This design was run with a modified .lib file in place of the original IHP SG13G2 PDK's. Gate delays, capacitances and power were changed (see the excerpt below), so these are not the results of the original IHP SG13G2. The PDK's .lef, .gds and wire RC files are unchanged.

===== src/rtl/onewire_pkg.sv =====
// Shared constants, default timing and FSM state type for the GH18B20 1-Wire responder.
package onewire_pkg;

  localparam logic [7:0] CMD_SKIP_ROM = 8'hCC;
  localparam logic [7:0] CMD_CONVERT  = 8'h44;
  localparam logic [7:0] CMD_READ_SP  = 8'hBE;

  // Fixed scratchpad bytes 2..7: TH, TL, config (12-bit), reserved x3
  localparam logic [7:0] SpTh   = 8'h4B;
  localparam logic [7:0] SpTl   = 8'h46;
  localparam logic [7:0] SpCfg  = 8'h7F;
  localparam logic [7:0] SpRes0 = 8'hFF;
  localparam logic [7:0] SpRes1 = 8'h0C;
  localparam logic [7:0] SpRes2 = 8'h10;

  localparam logic [15:0] TempPor = 16'h0550;

  localparam int unsigned DefClkMhz    = 50;
  localparam int unsigned DefTRstlUs   = 480;
  localparam int unsigned DefTPdhUs    = 30;
  localparam int unsigned DefTPdlUs    = 120;
  localparam int unsigned DefTSampleUs = 30;
  localparam int unsigned DefTRdlUs    = 30;
  localparam int unsigned DefTConvUs   = 750000;

  typedef enum logic [2:0] {
    StIdle,
    StPresWait,
    StPresDrive,
    StRomRx,
    StFuncRx,
    StTx,
    StConvPoll
  } state_e;

  function automatic logic [7:0] sp_const(input logic [3:0] idx);
    logic [7:0] r;
    case (idx)
      4'd2:    r = SpTh;
      4'd3:    r = SpTl;
      4'd4:    r = SpCfg;
      4'd5:    r = SpRes0;
      4'd6:    r = SpRes1;
      4'd7:    r = SpRes2;
      default: r = 8'h00;
    endcase
    return r;
  endfunction

endpackage


===== src/rtl/onewire_crc8.sv =====
// Bit-serial Dallas CRC-8 (x^8+x^5+x^4+1), LSB-first, init 0x00.
module onewire_crc8 (
  input  logic       clk,
  input  logic       rst,
  input  logic       clr,
  input  logic       en,
  input  logic       bit_in,
  output logic [7:0] crc
);

  logic fb;
  assign fb = crc[0] ^ bit_in;

  // Reflected form of the polynomial is 0x8C; bit 7 is supplied by fb itself
  always_ff @(posedge clk) begin
    if (rst || clr) begin
      crc <= 8'h00;
    end else if (en) begin
      crc <= {fb, crc[7:1]} ^ (fb ? 8'h0C : 8'h00);
    end
  end

endmodule


===== src/rtl/gh18b20_slave.sv =====
// 1-Wire target emulating one GH18B20/DS18B20 sensor: presence, SKIP ROM, CONVERT T,
// READ SCRATCHPAD with CRC. Pad is built outside as dq = dq_oe ? 0 : z.
module gh18b20_slave
  import onewire_pkg::*;
#(
  parameter int unsigned CLK_MHZ     = DefClkMhz,
  parameter int unsigned T_RSTL_US   = DefTRstlUs,
  parameter int unsigned T_PDH_US    = DefTPdhUs,
  parameter int unsigned T_PDL_US    = DefTPdlUs,
  parameter int unsigned T_SAMPLE_US = DefTSampleUs,
  parameter int unsigned T_RDL_US    = DefTRdlUs,
  parameter int unsigned T_CONV_US   = DefTConvUs
) (
  input  logic        sys_clk,
  input  logic        sys_rst,
  input  logic        dq_i,
  input  logic [15:0] temp_in,
  output logic        dq_oe,
  output logic        conv_busy,
  output logic        cmd_strobe,
  output logic [7:0]  cmd_code
);

  localparam int unsigned DivW  = $clog2(CLK_MHZ + 1);
  localparam int unsigned ConvW = $clog2(T_CONV_US + 1);

  logic             dq_s1_q, dq_s2_q, dq_prev_q;
  logic             fall, rise, fall_v;
  logic [DivW-1:0]  div_q;
  logic             tick;
  logic [9:0]       us_q;
  logic [ConvW-1:0] conv_cnt_q;
  logic             conv_busy_q;
  logic [15:0]      temp_q;
  logic [7:0]       crc;

  state_e      state_q, state_d;
  logic        dq_oe_q, dq_oe_d;
  logic        slot_q, slot_d;
  logic        arm_q, arm_d;
  logic [2:0]  bit_cnt_q, bit_cnt_d;
  logic [3:0]  byte_cnt_q, byte_cnt_d;
  logic [7:0]  sr_q, sr_d;
  logic        strobe_q, strobe_d;
  logic [7:0]  code_q, code_d;
  logic        tmr_clr, conv_start, crc_clr, crc_en, crc_bit;
  logic [7:0]  rx_byte, sp_byte, tx_byte;

  always_ff @(posedge sys_clk) begin
    if (sys_rst) begin
      dq_s1_q   <= 1'b1;
      dq_s2_q   <= 1'b1;
      dq_prev_q <= 1'b1;
    end else begin
      dq_s1_q   <= dq_i;
      dq_s2_q   <= dq_s1_q;
      dq_prev_q <= dq_s2_q;
    end
  end

  assign fall   = dq_prev_q & ~dq_s2_q;
  assign rise   = ~dq_prev_q & dq_s2_q;
  // A fall while we pull the bus is our own echo
  assign fall_v = fall & ~dq_oe_q;

  assign tick = (div_q == DivW'(CLK_MHZ - 1));

  always_ff @(posedge sys_clk) begin
    if (sys_rst) begin
      div_q <= '0;
      us_q  <= '0;
    end else begin
      div_q <= tick ? '0 : div_q + 1'b1;
      if (fall_v || tmr_clr) begin
        us_q <= '0;
      end else if (tick && (us_q != 10'h3FF)) begin
        us_q <= us_q + 10'd1;
      end
    end
  end

  // Conversion timer ignores bus resets; only a new CONVERT restarts it
  always_ff @(posedge sys_clk) begin
    if (sys_rst) begin
      conv_busy_q <= 1'b0;
      conv_cnt_q  <= '0;
      temp_q      <= TempPor;
    end else if (conv_start) begin
      conv_busy_q <= 1'b1;
      conv_cnt_q  <= '0;
    end else if (conv_busy_q && tick) begin
      if (conv_cnt_q == ConvW'(T_CONV_US)) begin
        conv_busy_q <= 1'b0;
        temp_q      <= temp_in;
      end else begin
        conv_cnt_q <= conv_cnt_q + 1'b1;
      end
    end
  end

  onewire_crc8 u_crc (
    .clk    (sys_clk),
    .rst    (sys_rst),
    .clr    (crc_clr),
    .en     (crc_en),
    .bit_in (crc_bit),
    .crc    (crc)
  );

  // Next byte is fetched at its first bit so the CRC byte sees the final CRC value
  always_comb begin
    case (byte_cnt_q)
      4'd0:    sp_byte = temp_q[7:0];
      4'd1:    sp_byte = temp_q[15:8];
      4'd8:    sp_byte = crc;
      default: sp_byte = sp_const(byte_cnt_q);
    endcase
  end

  assign tx_byte = (bit_cnt_q == 3'd0) ? sp_byte : sr_q;
  assign rx_byte = {dq_s2_q, sr_q[7:1]};

  always_comb begin
    state_d    = state_q;
    dq_oe_d    = dq_oe_q;
    slot_d     = slot_q;
    arm_d      = arm_q;
    bit_cnt_d  = bit_cnt_q;
    byte_cnt_d = byte_cnt_q;
    sr_d       = sr_q;
    strobe_d   = 1'b0;
    code_d     = code_q;
    tmr_clr    = 1'b0;
    conv_start = 1'b0;
    crc_clr    = 1'b0;
    crc_en     = 1'b0;
    crc_bit    = 1'b0;

    if (dq_oe_q && (state_q != StPresDrive) && (us_q > 10'(T_RDL_US))) begin
      dq_oe_d = 1'b0;
    end
    if (!dq_s2_q && (us_q >= 10'(T_RSTL_US))) begin
      arm_d = 1'b1;
    end

    case (state_q)
      StPresWait: begin
        if (us_q > 10'(T_PDH_US)) begin
          state_d = StPresDrive;
          dq_oe_d = 1'b1;
          tmr_clr = 1'b1;
        end
      end
      StPresDrive: begin
        if (us_q > 10'(T_PDL_US)) begin
          state_d   = StRomRx;
          dq_oe_d   = 1'b0;
          bit_cnt_d = 3'd0;
          slot_d    = 1'b0;
        end
      end
      StRomRx, StFuncRx: begin
        if (fall_v) begin
          slot_d = 1'b1;
        end else if (slot_q && (us_q > 10'(T_SAMPLE_US))) begin
          slot_d    = 1'b0;
          sr_d      = rx_byte;
          bit_cnt_d = bit_cnt_q + 3'd1;
          if (bit_cnt_q == 3'd7) begin
            strobe_d = 1'b1;
            code_d   = rx_byte;
            if (state_q == StRomRx) begin
              state_d = (rx_byte == CMD_SKIP_ROM) ? StFuncRx : StIdle;
            end else if (rx_byte == CMD_CONVERT) begin
              conv_start = 1'b1;
              state_d    = StConvPoll;
            end else if (rx_byte == CMD_READ_SP) begin
              crc_clr    = 1'b1;
              byte_cnt_d = 4'd0;
              state_d    = StTx;
            end else begin
              state_d = StIdle;
            end
          end
        end
      end
      StTx: begin
        if (fall_v) begin
          crc_en    = (byte_cnt_q != 4'd8);
          crc_bit   = tx_byte[0];
          dq_oe_d   = ~tx_byte[0];
          sr_d      = {1'b0, tx_byte[7:1]};
          bit_cnt_d = bit_cnt_q + 3'd1;
          if (bit_cnt_q == 3'd7) begin
            byte_cnt_d = byte_cnt_q + 4'd1;
            if (byte_cnt_q == 4'd8) begin
              state_d = StIdle;
            end
          end
        end
      end
      StConvPoll: begin
        if (fall_v && conv_busy_q) begin
          dq_oe_d = 1'b1;
        end
      end
      default: ;
    endcase

    // Completed bus reset overrides whatever the current state was doing
    if (rise && arm_q) begin
      state_d    = StPresWait;
      arm_d      = 1'b0;
      tmr_clr    = 1'b1;
      dq_oe_d    = 1'b0;
      slot_d     = 1'b0;
      bit_cnt_d  = 3'd0;
      byte_cnt_d = 4'd0;
    end
  end

  always_ff @(posedge sys_clk) begin
    if (sys_rst) begin
      state_q    <= StIdle;
      dq_oe_q    <= 1'b0;
      slot_q     <= 1'b0;
      arm_q      <= 1'b0;
      bit_cnt_q  <= 3'd0;
      byte_cnt_q <= 4'd0;
      sr_q       <= 8'h00;
      strobe_q   <= 1'b0;
      code_q     <= 8'h00;
    end else begin
      state_q    <= state_d;
      dq_oe_q    <= dq_oe_d;
      slot_q     <= slot_d;
      arm_q      <= arm_d;
      bit_cnt_q  <= bit_cnt_d;
      byte_cnt_q <= byte_cnt_d;
      sr_q       <= sr_d;
      strobe_q   <= strobe_d;
      code_q     <= code_d;
    end
  end

  assign dq_oe      = dq_oe_q;
  assign conv_busy  = conv_busy_q;
  assign cmd_strobe = strobe_q;
  assign cmd_code   = code_q;

endmodule


===== config.mk =====
export PLATFORM = ihp-sg13g2
export DESIGN_NAME = gh18b20_slave
export DESIGN_NICKNAME = d
export VERILOG_FILES = /design/src/rtl/onewire_pkg.sv /design/src/rtl/onewire_crc8.sv /design/src/rtl/gh18b20_slave.sv
export SDC_FILE = /design/constraint.sdc
export NUM_CORES = 1
export LEC_CHECK = 0
export BUFFER_PORTS_ARGS = -buffer_cell sg13g2_buf_2
export CORE_UTILIZATION = 45
export DETAILED_ROUTE_END_ITERATION = 7
export LIB_FILES = /design/modified/sg13g2_stdcell_typ_1p20V_25C.lib
export SLEW_MARGIN = 10
export SYNTH_ARGS = -nofsm -noshare
export SYNTH_HDL_FRONTEND = slang
export SYNTH_SLANG_ARGS = --single-unit

===== constraint.sdc =====
create_clock -name sys_clk -period 1.64 [get_ports sys_clk]
set_input_delay 0.328 -clock sys_clk [delete_from_list [all_inputs] [get_ports sys_clk]]
set_output_delay 0.328 -clock sys_clk [all_outputs]
set_load 0.05 [all_outputs]

===== ihp-sg13g2_excerpts/config.mk =====
# Some lines of ihp-sg13g2/config.mk
# The design's config.mk overrides what is set with ?=.
export DONT_USE_CELLS += \
sg13g2_lgcp_1 \
sg13g2_sighold \
sg13g2_slgcp_1 \
sg13g2_dfrbp_2
export IO_PLACER_V ?= Metal2
export IO_PLACER_H ?= Metal3
export MIN_ROUTING_LAYER    ?= Metal2
export MAX_ROUTING_LAYER    ?= Metal5

===== ihp-sg13g2_excerpts/tech.lef =====
# Some lines of ihp-sg13g2/lef/sg13g2_tech.lef
LAYER Metal2
  TYPE ROUTING ;
  DIRECTION VERTICAL ;
  PITCH 0.48 ;
  WIDTH 0.20 ;
END Metal2
LAYER Metal3
  TYPE ROUTING ;
  DIRECTION HORIZONTAL ;
  PITCH 0.42 ;
  WIDTH 0.20 ;
END Metal3
LAYER Metal4
  TYPE ROUTING ;
  DIRECTION VERTICAL ;
  PITCH 0.48 ;
  WIDTH 0.20 ;
END Metal4
LAYER Metal5
  TYPE ROUTING ;
  DIRECTION HORIZONTAL ;
  PITCH 0.42 ;
  WIDTH 0.20 ;
END Metal5
# Some lines of ihp-sg13g2/lef/sg13g2_stdcell.lef
SITE CoreSite
  CLASS CORE ;
  SIZE 0.48 BY 3.78 ;
END CoreSite

===== ihp-sg13g2_excerpts/setRC.tcl =====
# Some lines of ihp-sg13g2/setRC.tcl
# kohm/um and pF/um, for estimates until the routed wires are extracted.
set_layer_rc -layer Metal2 -resistance 2.53519E-03 -capacitance 1.69121E-04
set_layer_rc -layer Metal3 -resistance 1.54329E-03 -capacitance 1.82832E-04
set_layer_rc -layer Metal4 -resistance 6.31424E-04 -capacitance 1.66454E-04
set_layer_rc -layer Metal5 -resistance 6.84051E-04 -capacitance 8.57431E-05
set_wire_rc -signal -resistance 2.07259E-03 -capacitance 1.73072E-04
set_wire_rc -clock -resistance 2.48603E-03 -capacitance 1.44812E-04

===== ihp-sg13g2_excerpts/modified/cells.lib =====
/* modified .lib: these are not the original PDK's values */
/* An excerpt, not the whole library; the values are the modified ones that the flow read. It holds,
   for a selection of cell families, the type with the most total area after synthesis of run 1.
   Some cells of the worst setup path after synthesis of run 1 are included. Some of that path's
   arcs have their delay table, with only the index points near the path's slews and loads. The
   other tables are samples, cut to their first index points. Other cells, attributes and tables are
   omitted. */
/* /design/modified/sg13g2_stdcell_typ_1p20V_25C.lib (modified) */
library (sg13g2_stdcell_typ_1p20V_25C) {
  delay_model : table_lookup;
  capacitive_load_unit (1,pf);
  leakage_power_unit : "1pW";
  time_unit : "1ns";
  voltage_unit : "1V";
  input_threshold_pct_fall : 50;
  input_threshold_pct_rise : 50;
  nom_voltage : 1.2;
  output_threshold_pct_fall : 50;
  output_threshold_pct_rise : 50;
  slew_lower_threshold_pct_fall : 20;
  slew_lower_threshold_pct_rise : 20;
  slew_upper_threshold_pct_fall : 80;
  slew_upper_threshold_pct_rise : 80;
  power_lut_template (POWER_7x7ds1) {
    variable_1 : input_transition_time;
    variable_2 : total_output_net_capacitance;
  }
  lu_table_template (TIMING_DELAY_7x7ds1) {
    variable_1 : input_net_transition;
    variable_2 : total_output_net_capacitance;
  }
  power_lut_template (passive_POWER_7x1ds1) {
    variable_1 : input_transition_time;
  }
  cell (sg13g2_a21oi_1) {
    area : 9.072;
    cell_leakage_power : 137.372;
    pin (Y) {
      direction : "output";
      function : "!((A1*A2)+B1)";
      internal_power () {
        related_pin : "B1";
        rise_power (POWER_7x7ds1) {
          index_1 ("0.0186, 0.0966");
          index_2 ("0.001, 0.0234, 0.039");
          values ( \
            "0.0025355, 0.00304138, 0.00299471", \
            "0.00246829, 0.00276001, 0.00281431" \
          );
        }
      }
    }
    pin (A1) {
      direction : "input";
      capacitance : 0.00213988;
      rise_capacitance : 0.00212;
      fall_capacitance : 0.00215976;
    }
    pin (A2) {
      direction : "input";
      capacitance : 0.00216514;
      rise_capacitance : 0.00219803;
      fall_capacitance : 0.00213224;
    }
    pin (B1) {
      direction : "input";
      capacitance : 0.00204359;
      rise_capacitance : 0.00209365;
      fall_capacitance : 0.00199353;
    }
  }
  cell (sg13g2_a21oi_2) {
    area : 14.5152;
    pin (Y) {
      direction : "output";
      function : "!((A1*A2)+B1)";
      timing () {
        related_pin : "A2";
        timing_sense : negative_unate;
        timing_type : combinational;
        cell_rise (TIMING_DELAY_7x7ds1) {
          index_1 ("0.0186, 0.0966, 0.174");
          index_2 ("0.001, 0.0468");
          values ( \
            "0.0458959, 0.167151", \
            "0.0706937, 0.19697", \
            "0.0850816, 0.222022" \
          );
        }
      }
    }
    pin (A1) {
      direction : "input";
      capacitance : 0.00412726;
      rise_capacitance : 0.00408826;
      fall_capacitance : 0.00416625;
    }
    pin (A2) {
      direction : "input";
      capacitance : 0.004317;
      rise_capacitance : 0.00438167;
      fall_capacitance : 0.00425233;
    }
    pin (B1) {
      direction : "input";
      capacitance : 0.00400448;
      rise_capacitance : 0.00410497;
      fall_capacitance : 0.00390398;
    }
  }
  cell (sg13g2_and2_1) {
    area : 9.072;
    cell_leakage_power : 154.123;
    pin (X) {
      direction : "output";
      function : "(A*B)";
      timing () {
        related_pin : "A";
        timing_sense : positive_unate;
        timing_type : combinational;
        cell_rise (TIMING_DELAY_7x7ds1) {
          index_1 ("0.0186, 0.0966, 0.174");
          index_2 ("0.001, 0.0234, 0.039");
          values ( \
            "0.0490601, 0.0999607, 0.132301", \
            "0.0728805, 0.124501, 0.156785", \
            "0.0885121, 0.140744, 0.173196" \
          );
        }
      }
    }
    pin (A) {
      direction : "input";
      capacitance : 0.00241543;
      rise_capacitance : 0.00241715;
      fall_capacitance : 0.0024137;
    }
    pin (B) {
      direction : "input";
      capacitance : 0.00240931;
      rise_capacitance : 0.00246002;
      fall_capacitance : 0.0023586;
    }
  }
  cell (sg13g2_buf_1) {
    area : 7.2576;
    cell_leakage_power : 241.594;
    pin (X) {
      direction : "output";
      function : "A";
    }
    pin (A) {
      direction : "input";
      capacitance : 0.00158437;
      rise_capacitance : 0.00160491;
      fall_capacitance : 0.00156383;
    }
  }
  cell (sg13g2_buf_4) {
    area : 14.5152;
    pin (X) {
      direction : "output";
      function : "A";
      timing () {
        related_pin : "A";
        timing_sense : positive_unate;
        timing_type : combinational;
        cell_fall (TIMING_DELAY_7x7ds1) {
          index_1 ("0.0186, 0.0966");
          index_2 ("0.001, 0.0936");
          values ( \
            "0.0374668, 0.0759876", \
            "0.0599071, 0.099033" \
          );
        }
      }
    }
    pin (A) {
      direction : "input";
      capacitance : 0.00259151;
      rise_capacitance : 0.00270144;
      fall_capacitance : 0.00248158;
    }
  }
  cell (sg13g2_buf_8) {
    area : 23.5872;
    pin (X) {
      direction : "output";
      function : "A";
      timing () {
        related_pin : "A";
        timing_sense : positive_unate;
        timing_type : combinational;
        cell_rise (TIMING_DELAY_7x7ds1) {
          index_1 ("0.174, 0.3294");
          index_2 ("0.001, 0.1872");
          values ( \
            "0.0709656, 0.116554", \
            "0.0923064, 0.140572" \
          );
        }
      }
    }
    pin (A) {
      direction : "input";
      capacitance : 0.00599605;
      rise_capacitance : 0.0060962;
      fall_capacitance : 0.0058959;
    }
  }
  cell (sg13g2_dfrbpq_1) {
    area : 48.9888;
    cell_leakage_power : 1046.56;
    pin (Q) {
      direction : "output";
      function : "IQ";
      timing () {
        related_pin : "CLK";
        timing_sense : non_unate;
        timing_type : rising_edge;
        cell_rise (TIMING_DELAY_7x7ds1) {
          index_1 ("0.0186, 0.0966, 0.174");
          index_2 ("0.039, 0.0648, 0.108");
          values ( \
            "0.267521, 0.340109, 0.460847", \
            "0.306165, 0.378392, 0.49921", \
            "0.331958, 0.404174, 0.524954" \
          );
        }
      }
    }
    pin (CLK) {
      direction : "input";
      capacitance : 0.00293586;
      rise_capacitance : 0.00314751;
      fall_capacitance : 0.00268893;
      internal_power () {
        rise_power (passive_POWER_7x1ds1) {
          index_1 ("0.0186, 0.0966");
          values ( \
            "0.0130352, 0.0125794" \
          );
        }
      }
    }
    pin (D) {
      direction : "input";
      capacitance : 0.0015048;
      rise_capacitance : 0.0014941;
      fall_capacitance : 0.0015155;
    }
    pin (RESET_B) {
      direction : "input";
      capacitance : 0.00539186;
      rise_capacitance : 0.00540239;
      fall_capacitance : 0.00538308;
    }
    ff (IQ,IQN) {
      clear : "RESET_B'";
      clocked_on : "CLK";
      next_state : "D";
    }
  }
  cell (sg13g2_inv_1) {
    area : 5.4432;
    cell_leakage_power : 70.5636;
    pin (Y) {
      direction : "output";
      function : "!(A)";
      timing () {
        related_pin : "A";
        timing_sense : negative_unate;
        timing_type : combinational;
        cell_rise (TIMING_DELAY_7x7ds1) {
          index_1 ("0.0186, 0.0966, 0.174");
          index_2 ("0.001, 0.0234, 0.039");
          values ( \
            "0.0168631, 0.0696155, 0.105072", \
            "0.0326634, 0.104451, 0.14132", \
            "0.0405566, 0.132045, 0.173214" \
          );
        }
      }
    }
    pin (A) {
      direction : "input";
      capacitance : 0.00255203;
      rise_capacitance : 0.00259809;
      fall_capacitance : 0.00250598;
    }
  }
  cell (sg13g2_mux2_1) {
    area : 18.144;
    cell_leakage_power : 300.534;
    pin (X) {
      direction : "output";
      function : "(!S*A0)+(S*A1)";
      timing () {
        related_pin : "A0";
        timing_sense : positive_unate;
        timing_type : combinational;
        cell_rise (TIMING_DELAY_7x7ds1) {
          index_1 ("0.0186, 0.0966");
          index_2 ("0.001, 0.0234, 0.039");
          values ( \
            "0.0832059, 0.157582, 0.204333", \
            "0.120608, 0.195335, 0.242187" \
          );
        }
      }
    }
    pin (A0) {
      direction : "input";
      capacitance : 0.00225225;
      rise_capacitance : 0.00228664;
      fall_capacitance : 0.00221784;
    }
    pin (A1) {
      direction : "input";
      capacitance : 0.00233653;
      rise_capacitance : 0.00237079;
      fall_capacitance : 0.00230228;
    }
    pin (S) {
      direction : "input";
      capacitance : 0.00409075;
      rise_capacitance : 0.00412824;
      fall_capacitance : 0.00405326;
    }
  }
  cell (sg13g2_nand3_1) {
    area : 9.072;
    cell_leakage_power : 91.544;
    pin (Y) {
      direction : "output";
      function : "!(A*B*C)";
      timing () {
        related_pin : "C";
        timing_sense : negative_unate;
        timing_type : combinational;
        cell_fall (TIMING_DELAY_7x7ds1) {
          index_1 ("0.0186, 0.0966");
          index_2 ("0.001, 0.0234");
          values ( \
            "0.0440063, 0.148235", \
            "0.0638275, 0.172298" \
          );
        }
      }
    }
    pin (A) {
      direction : "input";
      capacitance : 0.00230382;
      rise_capacitance : 0.00233259;
      fall_capacitance : 0.00227504;
    }
    pin (B) {
      direction : "input";
      capacitance : 0.00240759;
      rise_capacitance : 0.00249193;
      fall_capacitance : 0.00232326;
    }
    pin (C) {
      direction : "input";
      capacitance : 0.00238334;
      rise_capacitance : 0.0024802;
      fall_capacitance : 0.00228647;
    }
  }
  cell (sg13g2_nand4_1) {
    area : 10.8864;
    pin (Y) {
      direction : "output";
      function : "!(A*B*C*D)";
      timing () {
        related_pin : "A";
        timing_sense : negative_unate;
        timing_type : combinational;
        cell_fall (TIMING_DELAY_7x7ds1) {
          index_1 ("0.0966, 0.174, 0.3294");
          index_2 ("0.001, 0.0234");
          values ( \
            "0.0641285, 0.207516", \
            "0.0783113, 0.233114", \
            "0.0986101, 0.279374" \
          );
        }
      }
    }
    pin (A) {
      direction : "input";
      capacitance : 0.00229682;
      rise_capacitance : 0.00232198;
      fall_capacitance : 0.00227166;
    }
    pin (B) {
      direction : "input";
      capacitance : 0.00240827;
      rise_capacitance : 0.00248558;
      fall_capacitance : 0.00233095;
    }
    pin (C) {
      direction : "input";
      capacitance : 0.00242326;
      rise_capacitance : 0.00251074;
      fall_capacitance : 0.00233578;
    }
    pin (D) {
      direction : "input";
      capacitance : 0.00239947;
      rise_capacitance : 0.00249702;
      fall_capacitance : 0.00230194;
    }
  }
  cell (sg13g2_nor2_1) {
    area : 7.2576;
    cell_leakage_power : 165.018;
    pin (Y) {
      direction : "output";
      function : "!(A+B)";
    }
    pin (A) {
      direction : "input";
      capacitance : 0.00258458;
      rise_capacitance : 0.00256035;
      fall_capacitance : 0.0026088;
    }
    pin (B) {
      direction : "input";
      capacitance : 0.0024812;
      rise_capacitance : 0.00254385;
      fall_capacitance : 0.00241854;
    }
  }
  cell (sg13g2_nor4_2) {
    area : 21.7728;
    pin (Y) {
      direction : "output";
      function : "!(A+B+C+D)";
      timing () {
        related_pin : "A";
        timing_sense : negative_unate;
        timing_type : combinational;
        cell_rise (TIMING_DELAY_7x7ds1) {
          index_1 ("0.0186, 0.0966");
          index_2 ("0.001, 0.0468, 0.078");
          values ( \
            "0.113428, 0.393836, 0.581904", \
            "0.139393, 0.420362, 0.609105" \
          );
        }
      }
    }
    pin (A) {
      direction : "input";
      capacitance : 0.00489505;
      rise_capacitance : 0.0048385;
      fall_capacitance : 0.00495159;
    }
    pin (B) {
      direction : "input";
      capacitance : 0.00485959;
      rise_capacitance : 0.00484484;
      fall_capacitance : 0.00487432;
    }
    pin (C) {
      direction : "input";
      capacitance : 0.00482125;
      rise_capacitance : 0.00484513;
      fall_capacitance : 0.00479737;
    }
    pin (D) {
      direction : "input";
      capacitance : 0.00470387;
      rise_capacitance : 0.00486088;
      fall_capacitance : 0.00454687;
    }
  }
  cell (sg13g2_o21ai_1) {
    area : 9.072;
    cell_leakage_power : 202.624;
    pin (Y) {
      direction : "output";
      function : "!((A1+A2)*B1)";
      timing () {
        related_pin : "A1";
        timing_sense : negative_unate;
        timing_type : combinational;
        cell_rise (TIMING_DELAY_7x7ds1) {
          index_1 ("0.0186, 0.0966");
          index_2 ("0.001, 0.0234");
          values ( \
            "0.0501311, 0.16772", \
            "0.0715112, 0.192024" \
          );
        }
      }
      internal_power () {
        related_pin : "B1";
        rise_power (POWER_7x7ds1) {
          index_1 ("0.0186, 0.0966");
          index_2 ("0.001, 0.0234");
          values ( \
            "0.00138091, 0.00179967", \
            "0.00125586, 0.00160722" \
          );
        }
      }
    }
    pin (A1) {
      direction : "input";
      capacitance : 0.00279839;
      rise_capacitance : 0.00287527;
      fall_capacitance : 0.0027215;
    }
    pin (A2) {
      direction : "input";
      capacitance : 0.0027727;
      rise_capacitance : 0.00292786;
      fall_capacitance : 0.00261754;
    }
    pin (B1) {
      direction : "input";
      capacitance : 0.00266399;
      rise_capacitance : 0.00273868;
      fall_capacitance : 0.0025893;
    }
  }
  cell (sg13g2_or3_1) {
    area : 12.7008;
    cell_leakage_power : 184.104;
    pin (X) {
      direction : "output";
      function : "(A+B+C)";
      timing () {
        related_pin : "A";
        timing_sense : positive_unate;
        timing_type : combinational;
        cell_rise (TIMING_DELAY_7x7ds1) {
          index_1 ("0.0186, 0.0966");
          index_2 ("0.001, 0.0234, 0.039");
          values ( \
            "0.0380883, 0.0779962, 0.103785", \
            "0.0622108, 0.102351, 0.128117" \
          );
        }
      }
    }
    pin (A) {
      direction : "input";
      capacitance : 0.00236075;
      rise_capacitance : 0.00237038;
      fall_capacitance : 0.00235113;
    }
    pin (B) {
      direction : "input";
      capacitance : 0.00230014;
      rise_capacitance : 0.00233359;
      fall_capacitance : 0.0022667;
    }
    pin (C) {
      direction : "input";
      capacitance : 0.0021868;
      rise_capacitance : 0.00227444;
      fall_capacitance : 0.00209917;
    }
  }
  cell (sg13g2_tiehi) {
    area : 7.2576;
    cell_leakage_power : 117.874;
    pin (L_HI) {
      direction : "output";
      function : "1";
    }
  }
  cell (sg13g2_xor2_1) {
    area : 14.5152;
    cell_leakage_power : 288.315;
    pin (X) {
      direction : "output";
      function : "(A^B)";
      timing () {
        related_pin : "A";
        timing_sense : non_unate;
        timing_type : combinational;
        cell_rise (TIMING_DELAY_7x7ds1) {
          index_1 ("0.0186, 0.0966");
          index_2 ("0.001, 0.0234");
          values ( \
            "0.0645988, 0.209734", \
            "0.0960736, 0.246144" \
          );
        }
      }
    }
    pin (A) {
      direction : "input";
      capacitance : 0.00494093;
      rise_capacitance : 0.00499974;
      fall_capacitance : 0.00488212;
    }
    pin (B) {
      direction : "input";
      capacitance : 0.00441662;
      rise_capacitance : 0.00448642;
      fall_capacitance : 0.00434683;
    }
  }
}

Results with the modified .lib:
# ---- Use of the excerpt's cells after synthesis of run 1
# cell_type count area_um2
set synth_cells_by_type {}
lappend synth_cells_by_type {dfrbpq_1 94 4604.9}
lappend synth_cells_by_type {a21oi_1 53 480.8}
lappend synth_cells_by_type {o21ai_1 53 480.8}
lappend synth_cells_by_type {nor2_1 56 406.4}
lappend synth_cells_by_type {nand3_1 39 353.8}
lappend synth_cells_by_type {buf_1 40 290.3}
lappend synth_cells_by_type {xor2_1 17 246.8}
lappend synth_cells_by_type {and2_1 23 208.7}
lappend synth_cells_by_type {nand4_1 19 206.8}
lappend synth_cells_by_type {mux2_1 10 181.4}
lappend synth_cells_by_type {or3_1 12 152.4}
lappend synth_cells_by_type {buf_8 5 117.9}
lappend synth_cells_by_type {inv_1 20 108.9}
lappend synth_cells_by_type {nor4_2 5 108.9}
lappend synth_cells_by_type {a21oi_2 7 101.6}
lappend synth_cells_by_type {buf_4 4 58.1}
lappend synth_cells_by_type {tiehi 1 7.3}
lappend synth_cells_by_type {{types not in the excerpt (19)} 194 1986.6}
lappend synth_cells_by_type {{all cells} 652 10102.4}

# ---- Worst setup path after synthesis of run 1, arc by arc
# Ideal clock, no wire load.
dict set report synth_path_start {
  path_type {register -> register}
  launch_clock_arrival_ns 0.0000
}
# cell_type arc edge_in_out input_transition_ns fanout output_load_pF arc_delay_ns
set synth_arcs {}
lappend synth_arcs {dfrbpq_1 CLK->Q rise->rise 0.0000 5 0.0593 0.3154}
lappend synth_arcs {nand4_1 A->Y rise->fall 0.2494 1 0.0025 0.0992}
lappend synth_arcs {buf_4 A->X fall->fall 0.0785 4 0.0148 0.0605}
lappend synth_arcs {nor4_2 A->Y fall->rise 0.0170 7 0.0210 0.2352}
lappend synth_arcs {buf_8 A->X rise->rise 0.2426 10 0.0248 0.0864}
lappend synth_arcs {nand3_1 C->Y rise->fall 0.0217 1 0.0042 0.0600}
lappend synth_arcs {a21oi_2 A2->Y fall->rise 0.0460 1 0.0015 0.0559}
dict set report synth_path_end {
  arrival_time_ns 0.9126
  t_required_ns 1.5179
  setup_slack_ns 0.6053
}

Results with the modified .lib:
==> impl_metrics.py, run 1 <==
metrics = {
    "run_status": {
        "status": "finished, violations left",
        "violations": "fanout limit",
    },
    "critical_path": {
        "critPathKind": "flip-flop to flip-flop",
        "critPathLaunchType": "flip-flop",
        "cp-end-kind": "flip-flop",
        "timing.rr.end": "sr_q[0]",
        "crit_required_ps": 1660,
        "rr_worst_depth": 9,
        "critPathMaxFanout": 8,
        "rrSetupSlack_ps": 370,
        "timing.rr.start": "state_q[1]",
        "worstPathArrival_ps": 1300,
        "critPathLaunch": "state_q[1]",
    },
    "clock_tree": {
        "cts_made_buffers": 17,
        "cts_max_level": 4,
        "cts.clk_slew.worst_paths_ps": 20,
        "cts_buffer_depth": 2,
        "hold_buffers": 0,
        "clock_latency_ps": 150,
        "cts_sinks": 94,
        "cts_tree": "done",
        "cts_resized": 0,
        "cts_setup_buffers": 0,
        "cts-root-buf": "buf_8",
    },
    "global_routing": {
        "grt_max_degree": 17,
        "grt_pass1_vias": 4592,
        "grt_first_pass_wirelength_um": 27400,
        "use_metal3": 0.112,
        "use_metal4": 0,
        "gr-total-overflow": 0,
        "grtUsagemetal2": 0.166,
        "antenna_found_initial": 0,
        "busiest_layer": "Metal2",
        "gr-usage-all-layers": 0.0682,
    },
    "die": {
        "ios": 30,
        "die_w_um": 185,
        "core_area_sq_mm": 0.0220,
        "dieArea_sq_mm": 0.0342,
        "num_rows": 39,
        "n_tap_cell": 0,
        "chipHeight_um": 185,
        "start_util": 0.459,
    },
    "synth": {
        "ys_top_cells_by_area": "dfrbpq_1, a21oi_1, o21ai_1",
        "synth_area_sq_mm": 0.0101,
        "ys_seq_elements": 94,
        "synthXorXnorAreaFrac": 0.0374,
        "ys.flop_type": "dfrbpq_1",
        "synth-seq-area-share": 0.456,
        "yosys.area_share.simple": 0.283,
        "synth_comb_area_leader": "simple AND/OR/NAND/NOR gates",
        "yosys.area.top_type": "dfrbpq_1",
        "synthMuxAreaShare": 0.0180,
        "ys_warn_count": 1,
        "synth_compound_area_frac": 0.132,
        "synth_top_area_frac": 0.456,
        "syn_avg_cell_area_sq_um": 15.5,
        "netlist_instances": 652,
        "yosysUniqueCellTypes": 36,
    },
    "power": {
        "switching_share": 0.121,
        "peakVddDrop_mv": 4.59,
        "internal_power_uw": 5040,
        "power.leakage_uw": 1.43,
        "seq_power_share": 0.640,
        "power.share.combinational": 0.014,
        "p_switching_uw": 695,
        "clock_power_share": 0.346,
        "power.density_mw_per_mm2": 499,
    },
    "sta": {
        "rsz0062_at_grt": "false",
        "fmax_ghz": 0.785,
        "drv_fanout": 1,
        "min_period_ps": 1270,
        "setup_viol": 0,
        "drv_slew": 0,
        "slew-limit-headroom": 0.892,
        "holdWs_ps": 256,
        "post-route-period-util": 0.776,
        "tightestPinTransition_ps": 272,
        "fin_tns_setup_ps": 0,
        "hold_viol_final": 0,
        "fin_skew_ps": 10.1,
    },
    "layout": {
        "num-fill-cells": 1231,
        "layout_common_cells": "dfrbpq_1, tiehi, nor2_1",
        "diodes": 0,
        "nets": 787,
        "drive_above_1_share": 0.0938,
        "area_growth_pct": 13.8,
    },
    "hold_path": {
        "hold_start": "dq_s1_q",
        "min_path_cells": 1,
        "hp-class": "flip-flop to flip-flop",
        "worstHoldEndpoint": "dq_s2_q",
    },
    "detailed_routing": {
        "wl_per_cell_um": 21.6,
        "drc_errors": 0,
        "dr.first_iter.drc_count": 242,
        "vias": 4447,
        "wl_metal3_um": 7510,
        "metal2_length_um": 8750,
        "antenna_left": 0,
        "dr.pass1.iters": 5,
        "metal4_length_um": 320,
        "routed_wl_um": 16600,
        "viasPerCell": 5.79,
    },
    "job": {
        "drv_cap": 0,
    },
    "placed_design": {
        "io_buffers": 29,
        "hpwl_um": 12800,
        "gp_congestion": 0.496,
    },
}
-- power groups by stage --
| stage | Clock, uW | Combinational (uW) | Sequential (uW) |
|---|---|---|---|
| 2_1_floorplan | 0 | 60.7 | 3680 |
| 3_5_place_dp | 0 | 78.3 | 3690 |
| 5_1_grt | 2100 | 93.9 | 3670 |
| 6_report | 1980 | 81.1 | 3670 |
| 3_3_place_gp | 0 | 77.5 | 3690 |
| 4_1_cts | 2020 | 78.6 | 3670 |
-- final cells by class --
cell class | instances | area [sq um] | area share
Clock buffer | 19 | 778 | 0.0677
Multi-Input combinational cell | 470 | 4750 | 0.413
Sequential cell | 94 | 4600 | 0.401
Timing Repair Buffer | 71 | 568 | 0.0494
Tie cell | 94 | 682 | 0.0594
Inverter | 20 | 109 | 0.00947
-- cells by family (layout without fill, tap and decap cells) --
kind of cell              count (synthesis)  in the layout
DFF                                      94             94
buffers and inverters                    87            110
and+or+nand+nor                         300            300
other                                     1             94
xor gates and xnor gates                 26             26
AOI/OAI and AO/OA                       134            134
muxes                                    10             10
-- Yosys cell counts (17+ instances only) --
| library cell | n |
|---|---|
| nand2b_1 | 25 |
| a21oi_1 | 53 |
| xor2_1 | 17 |
| nand3b_1 | 19 |
| o21ai_1 | 53 |
| nand2_1 | 35 |
| dfrbpq_1 | 94 |
| nor2_1 | 56 |
| buf_1 | 40 |
| buf_2 | 18 |
| inv_1 | 20 |
| and2_1 | 23 |
| nand4_1 | 19 |
| nor2b_1 | 23 |
| nand3_1 | 39 |
-- metrics by stage --
step	instances	worst slack (ps)	total power, uW	instance area, sq um	utilization
floorplan	745	605	3740	10800	-
finish	768	367	5730	11500	0.522
global placement	749	393	3760	10700	0.487
global route	768	227	5860	11500	0.522
CTS	768	347	5770	11500	0.522
detailed placement	749	351	3770	10700	0.487
-- metal layers --
layer	part of all wire	up-vias
Metal2	0.53	1953
Metal5	0	-
Metal1	-	2431
Metal4	0.019	0
Metal3	0.45	63
-- state kept, by name, summed over array words and instances (netlist names) --
| register | cells |
|---|---|
| conv_cnt_q | 20 |
| temp_q | 16 |
| us_q | 10 |
| cmd_code | 8 |
| sr_q | 8 |
| u_crc.crc | 8 |
| div_q | 6 |
| byte_cnt_q | 4 |
| bit_cnt_q | 3 |
| state_q | 3 |
| arm_q | 1 |
| cmd_strobe | 1 |
| conv_busy | 1 |
| dq_oe | 1 |
| dq_prev_q | 1 |
| dq_s1_q | 1 |
| dq_s2_q | 1 |
| slot_q | 1 |
-- worst max-delay path by stage --
stage / slack (ps) / to / cells after the start
final: 370 / sr_q[0] / 9
after global routing: 230 / temp_q[14] / 7
after CTS: 350 / temp_q[1] / 7
after detailed placement: 350 / temp_q[1] / 7
after global placement: 390 / temp_q[13] / 7
after floorplan: 610 / temp_q[0] / 6
-- critical path: stages (launching register included) --
cell	delay [ps]
dfrbpq_1	180
buf_1	90
nand3b_1	200
o21ai_1	150
nand2b_1	100
a21o_1	100
buf_1	90
buf_1	90
nor2b_1	110
nor3_1	50
Note: power is estimated with default switching activity, not from simulation.
==> run 2: changes to the inputs <==
--- a/config.mk
+++ b/config.mk
@@ -5,6 +5,7 @@
 export SDC_FILE = /design/constraint.sdc
 export NUM_CORES = 1
 export LEC_CHECK = 0
+export ABC_AREA = 1
 export BUFFER_PORTS_ARGS = -buffer_cell sg13g2_buf_2
 export CORE_UTILIZATION = 45
 export DETAILED_ROUTE_END_ITERATION = 7
==> constraint.sdc (replaced) <==
create_clock -name sys_clk -period 1.2 [get_ports sys_clk]
set_input_delay 0.24 -clock sys_clk [delete_from_list [all_inputs] [get_ports sys_clk]]
set_output_delay 0.24 -clock sys_clk [all_outputs]
set_load 0.05 [all_outputs]
Results with the modified .lib:
==> impl_metrics.py, run 2 <==
metrics = {
    "sta": {
        "min_period_ps": 1140,
        "setup_viol": 0,
        "drv_fanout": 1,
        "fmax_ghz": 0.877,
        "layout_setup_ws_ps": 59.4,
        "hold_viol_final": 0,
        "tightestPinTransition_ps": 189,
        "fin_skew_ps": 3.97,
        "fin_tns_setup_ps": 0,
        "drv_slew": 0,
        "post-route-period-util": 0.950,
        "slew-limit-headroom": 0.924,
    },
    "clock_tree": {
        "cts.clk_slew.worst_paths_ps": 10,
        "hold_buffers": 0,
        "cts_tree": "done",
        "clock_latency_ps": 140,
        "cts_made_buffers": 17,
        "cts_sinks": 94,
        "cts_max_level": 4,
        "cts-root-buf": "buf_8",
        "cts_buffer_depth": 2,
    },
    "layout": {
        "diodes": 0,
        "regMostFlops": "conv_cnt_q",
        "layout_common_cells": "nand2_1, inv_1, tiehi",
        "largest_registers": "conv_cnt_q x20, temp_q x16, us_q x10",
        "drive_above_1_share": 0.128,
        "area_growth_pct": 19.5,
        "largest_reg_flops": 20,
        "nets": 897,
        "mostFrequentLayoutCell": "nand2_1",
    },
    "critical_path": {
        "worstPathArrival_ps": 1150,
        "crit_required_ps": 1210,
        "cp-end-kind": "flip-flop",
        "critPathLaunchType": "flip-flop",
        "critPathKind": "flip-flop to flip-flop",
        "timing.rr.end": "cmd_code[3]",
        "critPathMaxFanout": 6,
        "rr_worst_depth": 10,
        "rrSetupSlack_ps": 60,
        "timing.rr.start": "state_q[0]",
    },
    "die": {
        "chipHeight_um": 182,
        "ios": 30,
        "die_w_um": 182,
        "core_area_sq_mm": 0.0210,
        "num_rows": 38,
        "n_tap_cell": 0,
        "dieArea_sq_mm": 0.0331,
        "start_util": 0.463,
    },
    "global_routing": {
        "grt_pass1_vias": 4768,
        "gr-usage-all-layers": 0.0716,
        "grt_max_degree": 17,
        "antenna_found_initial": 0,
        "grt_first_pass_wirelength_um": 28000,
        "gr-total-overflow": 0,
    },
    "detailed_routing": {
        "vias": 4710,
        "metal2_length_um": 9520,
        "routed_wl_um": 17200,
        "dr.pass1.iters": 4,
        "viasPerCell": 5.36,
        "wl_per_cell_um": 19.6,
        "metal4_length_um": 381,
        "wl_metal3_um": 7280,
        "dr.first_iter.drc_count": 219,
        "antenna_left": 0,
        "drc_errors": 0,
    },
    "power": {
        "power.leakage_uw": 1.26,
        "power.density_mw_per_mm2": 761,
        "peakVddDrop_mv": 40.7,
    },
    "synth": {
        "yosys.area.top_type": "dfrbpq_1",
        "synth_area_sq_mm": 0.00973,
        "netlist_instances": 702,
        "synth_top_area_frac": 0.473,
        "netlist_top_cells_count": "nand2_1, inv_1, dfrbpq_1, o21ai_1, a21oi_1",
        "ys.flop_type": "dfrbpq_1",
        "syn_avg_cell_area_sq_um": 13.9,
        "synth-seq-area-share": 0.473,
        "ys_top_cells_by_area": "dfrbpq_1, nand2_1, inv_1",
        "yosysUniqueCellTypes": 34,
        "ys_seq_elements": 94,
        "yosysMostFrequentCell": "nand2_1",
        "ys_warn_count": 1,
    },
    "hold_path": {
        "hp-class": "primary input to flip-flop",
        "hold_start": "dq_i",
        "worstHoldEndpoint": "dq_s1_q",
        "min_path_cells": 2,
    },
    "run_status": {
        "status": "finished, violations left",
        "violations": "fanout limit",
    },
    "job": {
        "drv_cap": 0,
    },
    "placed_design": {
        "hpwl_um": 13400,
        "io_buffers": 29,
        "dp_slack_ps": -37.6,
        "gp_congestion": 0.482,
    },
}
-- run 2: changes by cell type after synthesis, moves of 9 or more --
cell      delta
nand2b_1     -9
buf_1       -24
nor2b_1     -20
or2_1       -11
xor2_1      -17
nand3b_1    -18
nand2_1     +95
and2_1      -20
inv_2       +13
inv_1      +102
o21ai_1     +20
or3_1       -12
nor2_1      -37
nand2_2     +11
-- run 2: logic make-up after synthesis --
kind of cell | share of synthesized area
compound gates | 0.137
xor+xnor | 0.0104
buf+inv | 0.124
flops | 0.473
simple gates | 0.247
mux | 0.00746
other cells | 0.000746
-- run 2: report_power, final --
part	switching, uW	internal [uW]
clock	870	1840
combinational	533	289
sequential	76.9	5240
-- run 2: worst max-delay path, stage by stage (launching register included) --
cell,delay [ps]
dfrbpq_1,220
inv_1,60
nand3_1,100
nand2_2,60
nand3_1,90
nor2_2,100
buf_1,80
buf_1,70
buf_1,80
o21ai_1,60
a21oi_1,80
-- run 2: cell type report --
class	instances	area [sq um]
fill	1221	9400
sequential	94	4610
multi-input combinational	432	3960
timing repair buffer	101	804
inverter	138	793
clock buffer	19	778
tie	94	682
-- run 2: worst max-delay path by stage --
stage,from,endpoint,slack [ps]
after floorplan,dq_oe,conv_cnt_q[2],170
after global placement,state_q[1],temp_q[3],-6
after detailed placement,state_q[1],cmd_code[3],-40
after CTS,us_q[0],cmd_code[3],50
after global routing,sr_q[1],temp_q[2],-10
final,state_q[0],cmd_code[3],60
-- run 2: timing repair --
action | CTS | global route
setup endpoints to repair | 11 | 56
gates resized for setup | 1 | 12
setup buffers | 1 | 23
pin swaps | 1 | 5
-- run 2: per-stage QoR --
| step | cell area, sq um | util | hold slack [ps] | std cells | power [uW] |
|---|---|---|---|---|---|
| after global placement | 10600 | 0.504 | 242 | 835 | 6080 |
| after detailed placement | 10600 | 0.504 | 249 | 835 | 6100 |
| final | 11600 | 0.553 | 221 | 878 | 8840 |
| after CTS | 11400 | 0.542 | 208 | 855 | 8850 |
| after floorplan | 10400 | - | 237 | 795 | 5900 |
| after global routing | 11600 | 0.553 | 213 | 878 | 9120 |
-- run 2: layer usage --
metal,track usage,part of all wire
Metal5,0,0
Metal4,0,0.022
Metal3,0.109,0.42
Metal2,0.186,0.55
==> run 3: changes to the inputs <==
--- a/config.mk
+++ b/config.mk
@@ -6,9 +6,9 @@
 export NUM_CORES = 1
 export LEC_CHECK = 0
 export ABC_AREA = 1
-export BUFFER_PORTS_ARGS = -buffer_cell sg13g2_buf_2
 export CORE_UTILIZATION = 45
 export DETAILED_ROUTE_END_ITERATION = 7
+export DONT_BUFFER_PORTS = 1
 export LIB_FILES = /design/modified/sg13g2_stdcell_typ_1p20V_25C.lib
 export SLEW_MARGIN = 10
 export SYNTH_ARGS = -nofsm -noshare
==> constraint.sdc (replaced) <==
create_clock -name sys_clk -period 1.37 [get_ports sys_clk]
set_input_delay 0.274 -clock sys_clk [delete_from_list [all_inputs] [get_ports sys_clk]]
set_output_delay 0.274 -clock sys_clk [all_outputs]
set_load 0.05 [all_outputs]
Results with the modified .lib:
==> impl_metrics.py, run 3 (synthesis results as in run 2) <==
metrics = {
    "clock_tree": {
        "cts_sinks": 94,
        "cts.clk_slew.worst_paths_ps": 20,
        "cts-root-buf": "buf_8",
        "cts_tree": "done",
        "clock_latency_ps": 150,
        "cts_resized": 0,
        "hold_buffers": 0,
        "cts_buffer_depth": 2,
        "cts_made_buffers": 17,
        "cts_setup_buffers": 0,
        "cts_max_level": 4,
    },
    "critical_path": {
        "crit_required_ps": 1390,
        "cp.depth": 11,
        "cp-end-kind": "flip-flop",
        "rr_worst_depth": 11,
        "cp_cell_sequence": "inv_1 -> nand3_1 -> nand2_1 -> nand3_1 -> nor2_1 -> buf_1 -> nand2b_2 -> nand2_2 -> buf_1 -> o21ai_1 -> a21oi_1",
        "worstPathArrival_ps": 1240,
        "cp_slowest_cell": "dfrbpq_1",
        "critPathKind": "flip-flop to flip-flop",
        "critPathMaxFanout": 8,
        "crit_path_max_incr_delay_ps": 190,
        "crit_buf_inv": 3,
        "cp_top_family": "simple AND/OR/NAND/NOR gates",
        "critPathLaunchType": "flip-flop",
        "critPathLaunch": "state_q[1]",
        "timing.rr.start": "state_q[1]",
    },
    "global_routing": {
        "antenna_found_initial": 0,
        "grt_max_degree": 17,
        "gr-total-overflow": 0,
        "grt_pass1_vias": 4368,
        "gr-usage-all-layers": 0.0684,
        "grt_first_pass_wirelength_um": 26100,
    },
    "sta": {
        "drv_fanout": 1,
        "fin_skew_ps": 4.15,
        "slew-limit-headroom": 0.899,
        "min_period_ps": 1220,
        "drv_slew": 0,
        "tightestPinTransition_ps": 252,
        "hold_viol_final": 0,
        "post-route-period-util": 0.893,
        "holdWs_ps": 181,
        "fmax_ghz": 0.817,
        "setup_viol": 0,
        "fin_tns_setup_ps": 0,
        "rsz0062_at_grt": "false",
    },
    "layout": {
        "diodes": 0,
        "final_core_util": 0.522,
        "design_area_sq_mm": 0.0110,
        "mostFrequentLayoutCell": "nand2_1",
        "largest_registers": "conv_cnt_q x20, temp_q x16, us_q x10",
        "drive_above_1_share": 0.0768,
        "regMostFlops": "conv_cnt_q",
        "area_growth_pct": 12.9,
        "largest_reg_flops": 20,
        "nets": 826,
        "layout_common_cells": "nand2_1, inv_1, dfrbpq_1, tiehi, o21ai_1",
    },
    "die": {
        "ios": 30,
        "start_util": 0.463,
        "n_tap_cell": 0,
        "chipHeight_um": 182,
        "num_rows": 38,
        "core_area_sq_mm": 0.0210,
        "dieArea_sq_mm": 0.0331,
        "die_w_um": 182,
    },
    "detailed_routing": {
        "routed_wl_um": 15800,
        "dr.first_iter.drc_count": 244,
        "viasPerCell": 5.48,
        "drc_errors": 0,
        "dr.pass1.iters": 4,
        "vias": 4424,
        "antenna_left": 0,
        "wl_per_cell_um": 19.6,
    },
    "placed_design": {
        "gp_congestion": 0.478,
        "dpl-instance-area_sq_mm": 0.0102,
        "hpwl_um": 12600,
        "io_buffers": 0,
    },
    "run_status": {
        "violations": "fanout limit",
        "status": "finished, violations left",
    },
    "hold_path": {
        "hold_start": "sys_rst",
        "min_path_cells": 1,
        "hp-class": "primary input to flip-flop",
    },
    "job": {
        "drv_cap": 0,
    },
    "power": {
        "peakVddDrop_mv": 21.9,
        "power.leakage_uw": 1.33,
        "power.density_mw_per_mm2": 696,
    },
}
==> run 3: cell types whose count changed in the layout (fill, tap and decap cells not counted), sizes merged <==
| cell | previous run | this run |
|---|---|---|
| buf | 120 | 49 |
==> run 3: report_power, final <==
part / internal (uW) / switching [uW] / total (uW)
registers: 4580 / 66.3 / 4650
logic: 214 / 427 / 641
clock network: 1610 / 745 / 2360
total: 6410 / 1240 / 7650
==> run 3: area by class of cell <==
type | count | area (sq um)
clock buffers | 19 | 778
tie cells | 94 | 682
inverters | 138 | 791
fillers | 1212 | 10000
repair buffers | 30 | 218
flip-flops and latches | 94 | 4600
multi-input cells | 432 | 3910
==> run 3: path summary, 6_finish.rpt <==
kind              slack [ps]          to
setup / recovery         150   temp_q[0]
hold / removal           180  state_q[0]
setup reg to reg         150   temp_q[0]
hold reg to reg          250     dq_s2_q
==> run 3: routing by layer <==
metal,global-route usage,wire [um],vias up
Metal5,0,11,-
Metal4,0.00135,475,5
Metal3,0.105,6850,89
Metal2,0.175,8510,1905
Metal1,-,-,2425
==> run 3: through the flow <==
step	total power [uW]	setup slack [ps]	instances
floorplan	5170	339	795
global route	7900	37.6	807
detailed placement	5300	171	788
CTS	7690	162	807
finish	7650	147	807
global placement	5290	202	788
